## src/rtl/gate_bist.sv

```systemverilog
// Exhaustive BIST for 2-input bitwise gates.
// Sweeps a/b, settles, samples y, and tallies mismatches.
module gate_bist #(
  parameter int WIDTH  = 1,
  parameter int OP     = 1,
  parameter int SETTLE = 1
) (
  input  logic             clk,
  input  logic             rst,
  input  logic             start,
  output logic [WIDTH-1:0] a,
  output logic [WIDTH-1:0] b,
  input  logic [WIDTH-1:0] y,
  output logic             busy,
  output logic             done,
  output logic             pass,
  output logic [7:0]       err_count,
  output logic [WIDTH-1:0] fail_a,
  output logic [WIDTH-1:0] fail_b
);

  localparam int VW = 2 * WIDTH;
  localparam int CW = (SETTLE > 1) ? $clog2(SETTLE) : 1;
  localparam logic [CW-1:0] CLAST = CW'(SETTLE - 1);

  typedef enum logic [1:0] {
    S_IDLE,
    S_WAIT,
    S_CHECK,
    S_DONE
  } state_t;

  state_t           state;
  logic [VW-1:0]    vec;
  logic [CW-1:0]    cnt;
  logic [WIDTH-1:0] exp_y;
  logic             miss;
  logic [7:0]       err_nx;

  assign a = vec[WIDTH-1:0];
  assign b = vec[VW-1:WIDTH];

  always_comb begin
    exp_y = '0;
    unique case (1'b1)
      (OP == 0): exp_y = a & b;
      (OP == 1): exp_y = a | b;
      (OP == 2): exp_y = a ^ b;
      default:   exp_y = ~(a & b);
    endcase
  end

  assign miss   = (y != exp_y);
  assign err_nx = (miss && err_count != 8'hFF)
                ? err_count + 8'd1 : err_count;

  always_ff @(posedge clk or posedge rst) begin
    if (rst) begin
      state     <= S_IDLE;
      vec       <= '0;
      cnt       <= '0;
      busy      <= 1'b0;
      done      <= 1'b0;
      pass      <= 1'b0;
      err_count <= 8'd0;
      fail_a    <= '0;
      fail_b    <= '0;
    end else begin
      unique case (state)
        S_IDLE: begin
          if (start) begin
            vec       <= '0;
            cnt       <= '0;
            err_count <= 8'd0;
            fail_a    <= '0;
            fail_b    <= '0;
            busy      <= 1'b1;
            state     <= S_WAIT;
          end
        end
        S_WAIT: begin
          if (cnt == CLAST) begin
            state <= S_CHECK;
          end else begin
            cnt <= cnt + CW'(1);
          end
        end
        S_CHECK: begin
          err_count <= err_nx;
          // only the first failing vector is kept
          if (miss && err_count == 8'd0) begin
            fail_a <= a;
            fail_b <= b;
          end
          if (&vec) begin
            busy  <= 1'b0;
            done  <= 1'b1;
            pass  <= (err_nx == 8'd0);
            state <= S_DONE;
          end else begin
            vec   <= vec + VW'(1);
            cnt   <= '0;
            state <= S_WAIT;
          end
        end
        S_DONE: begin
          done  <= 1'b0;
          state <= S_IDLE;
        end
        default: state <= S_IDLE;
      endcase
    end
  end

endmodule
```

## config.mk

```make
export PLATFORM = ihp-sg13g2
export DESIGN_NAME = gate_bist
export DESIGN_NICKNAME = d
export VERILOG_FILES = /design/src/rtl/gate_bist.sv
export SDC_FILE = /design/constraint.sdc
export NUM_CORES = 1
export LEC_CHECK = 0
export BUFFER_PORTS_ARGS = -buffer_cell sg13g2_buf_4
export CAP_MARGIN = 25
export CORE_ASPECT_RATIO = 0.6
export CORE_MARGIN = 25
export CORE_UTILIZATION = 25
export DETAILED_ROUTE_END_ITERATION = 8
export PLACE_DENSITY = 0.47
export RECOVER_POWER = 100
export SLEW_MARGIN = 40
export SYNTH_ARGS = -nofsm -noshare
export SYNTH_HDL_FRONTEND = slang
export SYNTH_SLANG_ARGS = --single-unit
```

## constraint.sdc

```tcl
create_clock -name clk -period 2.9 [get_ports clk]
set_input_delay 0.29 -clock clk [delete_from_list [all_inputs] [get_ports clk]]
set_output_delay 0.29 -clock clk [all_outputs]
set_load 0.005 [all_outputs]
```

==> results of run 1 <==
-- worst max-delay path by stage --
stage | start | endpoint | cells after the start
CTS | vec[1] | err_count[3] | 5
floorplan | vec[1] | err_count[5] | 5
detailed placement | y | err_count[3] | 6
global placement | y | err_count[5] | 6
finish | vec[1] | err_count[3] | 5
global route | vec[1] | err_count[5] | 5
-- registers in the layout, summed over array words and instances, names as in the netlist --
register	cells
busy	1
done	1
err_count	8
fail_a	1
fail_b	1
pass	1
state	2
vec	2
-- per-stage QoR --
stage / power (mW) / util [%] / instances
after floorplan: 0.548 / - / 105
after global placement: 0.658 / 30.8 / 129
after detailed placement: 0.655 / 30.8 / 129
after CTS: 0.781 / 32.3 / 137
after global routing: 0.804 / 31.9 / 137
final: 0.752 / 31.9 / 137
-- routing by layer --
layer | track usage (%) | routed length (um) | vias to the layer above
Metal3 | 5.48 | 1770 | 7
Metal2 | 5.93 | 1580 | 369
Metal5 | 0 | 0 | -
Metal1 | - | - | 439
Metal4 | 0 | 38 | 0
-- cell type report --
cell class	count	area, um^2	share of cell area [%]
Clock buffer	5	72.6	3.64
Multi-Input combinational cell	75	695	34.8
Sequential cell	17	833	41.8
Clock inverter	3	16.3	0.819
Timing Repair Buffer	25	312	15.7
Inverter	12	65.3	3.28
-- power by group through the flow --
stage	logic, mW	clock network (mW)	registers (mW)
detailed placement	0.220	0	0.436
floorplan	0.115	0	0.433
finish	0.202	0.122	0.428
global placement	0.222	0	0.435
global route	0.229	0.139	0.436
CTS	0.221	0.127	0.433
-- logic make-up (layout without fill, tap and decap cells) --
family / Yosys count / count (layout)
and+or+nand+nor: 43 / 43
AOI/OAI and AO/OA: 31 / 31
DFF: 17 / 17
buffers and inverters: 13 / 45
muxes: 1 / 1
-- synthesized netlist by cell type --
library cell   n
a21o_1         2
a21oi_1       10
a22oi_1        4
and2_1         3
and3_1         2
buf_2          1
dfrbpq_1      17
inv_1         12
mux2_1         1
nand2_1        8
nand2b_1       3
nand2b_2       1
nand3_1        6
nand4_1        3
nor2_1         6
nor2_2         1
nor2b_1        3
nor2b_2        1
nor3_1         4
nor3_2         1
o21ai_1       15
or3_2          1
-- critical path, cell delays in order, from the launching register on --
cell and delay, ns:
dfrbpq_1 0.19, o21ai_1 0.15, nand4_1 0.33, nor2_1 0.21
o21ai_1 0.11, mux2_1 0.12
==> impl_metrics.py, run 1 <==
metrics = {
    "sta": {
        "max_freq_mhz": 817,
        "slew_viol_final": 0,
        "finalSetupViolCount": 0,
        "skew_ns": 0.00224,
        "worst_slew_pin_slew_ns": 0.393,
        "hold_ws_ns": 0.293,
        "timing.final.ws_setup_ns": 1.68,
        "rsz0062_at_grt": "false",
        "fin_setup_tns_ns": 0,
        "min_period_ns": 1.22,
        "report.final.hold_viol_count": 0,
        "drv_fanout": 0,
        "min_period_over_period_pct": 42.2,
        "slew_headroom_pct": 84.3,
    },
    "setup_path": {
        "startpoint_type": "flip-flop",
        "r2r_start": "vec[1]",
        "r2r-end": "err_count[3]",
        "worst-r2r-setup-slack_ns": 1.68,
        "rr_worst_depth": 5,
        "worst_ep_required_time_ns": 2.97,
        "cp_data_arrival_time_ns": 1.29,
        "end_kind": "flip-flop",
        "critical_path_class": "reg2reg",
        "crit_fanout": 6,
    },
    "pwr": {
        "ir_drop_uv": 1560,
        "p_comb_share_pct": 26.8,
        "clkPwrFrac_pct": 16.3,
        "p_int_mw": 0.557,
        "sw_frac_of_total_pct": 25.8,
        "power_switching_mw": 0.194,
        "power.share.sequential_pct": 56.9,
        "power_density_nw_per_um2": 377,
        "leakage_nw": 270,
    },
    "grt": {
        "grt_start_max_net_pins": 9,
        "grt_usage_pct": 2.85,
        "globalRouteOverflowTotal": 0,
        "first_global_vias": 906,
        "antenna_found_initial": 0,
        "grt_pass1_wl_um": 5470,
    },
    "route": {
        "via_count": 815,
        "drt_pass1_iterations": 4,
        "routed_wl_um": 3390,
        "dr.first_iter.drc_count": 65,
        "drtAntennaViolNets": 0,
        "drc": 0,
        "via_per_inst": 5.95,
        "routedWlPerCell_um": 24.7,
    },
    "logic_synthesis": {
        "synth_compound_area_share_pct": 18.2,
        "ys_ff_latch": 17,
        "synth-simple-area-share_pct": 24.7,
        "synth_cell_types": 22,
        "synth.area.mux_share_pct": 1.12,
        "yosysWarnings": 1,
        "synth_comb_area_leader": "simple AND/OR/NAND/NOR gates",
        "synth_cells": 105,
        "synth_fp_nets": 109,
        "yosys.area.top_type": "dfrbpq_1",
        "syn_area_um2": 1620,
        "synth_xor_area_share_pct": 0,
        "synthTopCellsByArea": "dfrbpq_1 (51%), o21ai_1 (8.4%), a21oi_1 (5.6%)",
        "synth_seq_area_share_pct": 51.3,
        "synth_top_area_share_pct": 51.3,
        "postSynthAreaPerCell_um2": 15.4,
    },
    "placement": {
        "hpwlAfterDp_um": 2750,
        "dp_slack_ns": 1.61,
        "placement.io_buffers": 18,
        "dpl_cell_area_um2": 1930,
        "gp_congestion": 0.472,
    },
    "floorplanning": {
        "start_util_pct": 26.0,
        "rows": 16,
        "die_w_um": 154,
        "die_h_um": 112,
        "n_tap_cell": 0,
        "ioPinCount": 19,
        "coreArea_um2": 6240,
        "die_area_um2": 17300,
    },
    "cts": {
        "cts_root_buffer": "buf_4",
        "cts.clk_slew.worst_paths_ns": 0.04,
        "cts_sinks": 17,
        "cts_inserted_buffers": 5,
        "postCtsResizedCells": 0,
        "postCtsSetupBuffers": 0,
        "cts.path.max_buffers": 2,
        "ctsHoldBuffers": 0,
        "worstSkewPairLatency_ns": 0.18,
        "h-tree-depth": 2,
        "cts_tree": "done",
    },
    "cells_and_area": {
        "drive_gt1_share_pct": 5.84,
        "antennaDiodeCount": 0,
        "final_common_cell": "dfrbpq_1",
        "area_growth_pct": 22.9,
        "fillers": 431,
        "layout_common_cells": "dfrbpq_1 (17), dlygate4sd2_1 (16), inv_1 (15), o21ai_1 (15), a21oi_1 (10)",
        "final_nets": 140,
        "fin_area_um2": 1990,
    },
    "worst_hold_path": {
        "min_from": "pass",
        "hold_path_end": "pass",
        "hold_depth": 2,
        "hold_class": "reg2reg",
    },
    "outcome": {
        "status": "finished clean",
    },
    "job": {
        "cap_viol_max_count": 0,
    },
}
Note: power is estimated with default switching activity, not from simulation.
==> run 2, diff against run 1 <==
- clock period: 2.9 -> 1.3 ns (I/O delays scaled with it)
==> run 2 against run 1 <==
Effect of this change: first-iteration DRC count increased by 6.2%; final cell count increased by 3.6%; fmax increased by 7.3%; core utilization increased by 0.78 points; register-to-register slack got worse by 1.5 ns; critical path type unchanged; highest routed layer unchanged.
==> impl_metrics.py, run 2 (same netlist as run 1, synthesis figures left out) <==
metrics = {
    "outcome": {
        "status": "finished clean",
    },
    "job": {
        "cap_viol_max_count": 0,
    },
    "cts": {
        "cts_sinks": 17,
        "worstSkewPairLatency_ns": 0.18,
        "postCtsSetupBuffers": 0,
        "cts_root_buffer": "buf_4",
        "postCtsResizedCells": 0,
        "ctsHoldBuffers": 0,
        "h-tree-depth": 2,
        "cts_inserted_buffers": 5,
        "cts.clk_slew.worst_paths_ns": 0.04,
        "cts_tree": "done",
        "cts.path.max_buffers": 2,
    },
    "floorplanning": {
        "die_h_um": 112,
        "ioPinCount": 19,
        "coreArea_um2": 6240,
        "die_w_um": 154,
        "die_area_um2": 17300,
        "start_util_pct": 26.0,
        "n_tap_cell": 0,
        "rows": 16,
    },
    "cells_and_area": {
        "reg_top3": "err_count (8), state (2), vec (2)",
        "drive_gt1_share_pct": 7.04,
        "top_register": "err_count",
        "final_common_cell": "dfrbpq_1",
        "final_nets": 145,
        "layout_common_cells": "dfrbpq_1 (17), dlygate4sd2_1 (16), inv_1 (15), o21ai_1 (15), buf_1 (12)",
        "fillers": 427,
        "area_growth_pct": 26.0,
        "largest_register_ffs": 8,
        "antennaDiodeCount": 0,
    },
    "grt": {
        "top_usage_layer": "Metal2",
        "grt_use_metal4_pct": 0,
        "grt_pass1_wl_um": 5830,
        "first_global_vias": 934,
        "grt_start_max_net_pins": 9,
        "grt_use_metal3_pct": 5.60,
        "use_metal2_pct": 6.33,
        "globalRouteOverflowTotal": 0,
        "grt_usage_pct": 2.97,
        "antenna_found_initial": 0,
    },
    "sta": {
        "finalSetupViolCount": 0,
        "slew_viol_final": 0,
        "slew_headroom_pct": 89.7,
        "min_period_ns": 1.14,
        "worst_slew_pin_slew_ns": 0.258,
        "rsz0062_at_grt": "false",
        "min_period_over_period_pct": 87.8,
        "drv_fanout": 0,
        "fin_setup_tns_ns": 0,
        "report.final.hold_viol_count": 0,
        "skew_ns": 0.00276,
        "max_freq_mhz": 876,
    },
    "worst_hold_path": {
        "hold_class": "in2reg",
    },
    "route": {
        "via_per_inst": 5.87,
        "routed_wl_um": 3530,
        "drt_pass1_iterations": 4,
        "metal3WireLength_um": 1850,
        "wl_metal4_um": 24,
        "drc": 0,
        "via_count": 833,
        "dr.first_iter.drc_count": 69,
        "drtAntennaViolNets": 0,
        "wl_metal2_um": 1660,
        "routedWlPerCell_um": 24.8,
    },
    "pwr": {
        "power.share.sequential_pct": 56.9,
        "ir_drop_uv": 3810,
        "power_density_nw_per_um2": 832,
        "power_mw": 1.70,
        "p_comb_share_pct": 26.8,
        "leakage_nw": 267,
        "sw_frac_of_total_pct": 26.3,
        "p_int_mw": 1.25,
        "clkPwrFrac_pct": 16.2,
        "power_switching_mw": 0.448,
    },
    "setup_path": {
        "crit_fanout": 6,
        "crit_chain": "o21ai_1, nand4_1, buf_1, nor2_1, o21ai_1, mux2_1",
        "critPathSlowestCell": "dfrbpq_1",
        "critical_path_class": "reg2reg",
        "cp_data_arrival_time_ns": 1.21,
        "worst_ep_required_time_ns": 1.37,
        "cp_common_cell": "o21ai_1",
        "cpPeakStageDelay_ns": 0.22,
        "end_kind": "flip-flop",
        "startpoint_type": "flip-flop",
    },
    "placement": {
        "gp_congestion": 0.473,
        "hpwlAfterDp_um": 2810,
        "placement.io_buffers": 18,
    },
}
run 2: cell count changes in the layout (fill, tap and decap cells not counted), sizes merged:
cell  change
buf       +5
run 2: power by group through the flow:
| stage | combinational [mW] | sequential [mW] | clock [mW] |
|---|---|---|---|
| 2_1_floorplan | 0.256 | 0.966 | 0 |
| 3_3_place_gp | 0.491 | 0.983 | 0 |
| 3_5_place_dp | 0.487 | 0.984 | 0 |
| 4_1_cts | 0.488 | 0.977 | 0.288 |
| 5_1_grt | 0.517 | 0.985 | 0.310 |
| 6_report | 0.456 | 0.968 | 0.276 |
run 2: worst max-delay path, delay by kind of cell (launching register included):
kind	cells	cell delay, ns
DFF	1	0.22
buffers and inverters	1	0.15
muxes	1	0.12
AOI/OAI and AO/OA	2	0.26
and+or+nand+nor	2	0.27
run 2: metal layers:
| layer | vias up | share of wire, % |
|---|---|---|
| Metal2 | 374 | 47 |
| Metal4 | 0 | 0.68 |
| Metal3 | 10 | 52 |
| Metal5 | - | 0 |
| Metal1 | 449 | - |
run 2: worst paths after layout:
| check | start | to | slack [ns] | depth (start not counted) |
|---|---|---|---|---|
| min in group asynchronous | rst | vec[1] | 0.34 | 2 |
| setup / recovery | vec[1] | err_count[3] | 0.16 | 6 |
| hold reg to reg | done | done | 0.28 | 2 |
| hold / removal | start | state[0] | 0.23 | 3 |
| setup reg to reg | vec[1] | err_count[3] | 0.16 | 6 |
| max in group asynchronous | rst | state[0] | 0.66 | 3 |
run 2: metrics by stage:
stage | hold WS, ns | cell area (um^2) | util [%] | std cells | setup WS, ns
floorplan | 0.270 | 1620 | - | 105 | 0.194
global placement | 0.278 | 1960 | 31.4 | 134 | 0.200
detailed placement | 0.280 | 1960 | 31.4 | 134 | 0.207
CTS | 0.200 | 2050 | 32.8 | 142 | 0.184
global route | 0.253 | 2040 | 32.7 | 142 | 0.0384
finish | 0.228 | 2040 | 32.7 | 142 | 0.159
run 2: final cells by class:
class,count,area (um^2),share of cell area (%)
clock inverter,3,16.3,0.799
multi-input combinational,75,708,34.6
inverter,12,65.3,3.20
timing repair buffer,30,348,17.1
sequential,17,833,40.8
clock buffer,5,72.6,3.55
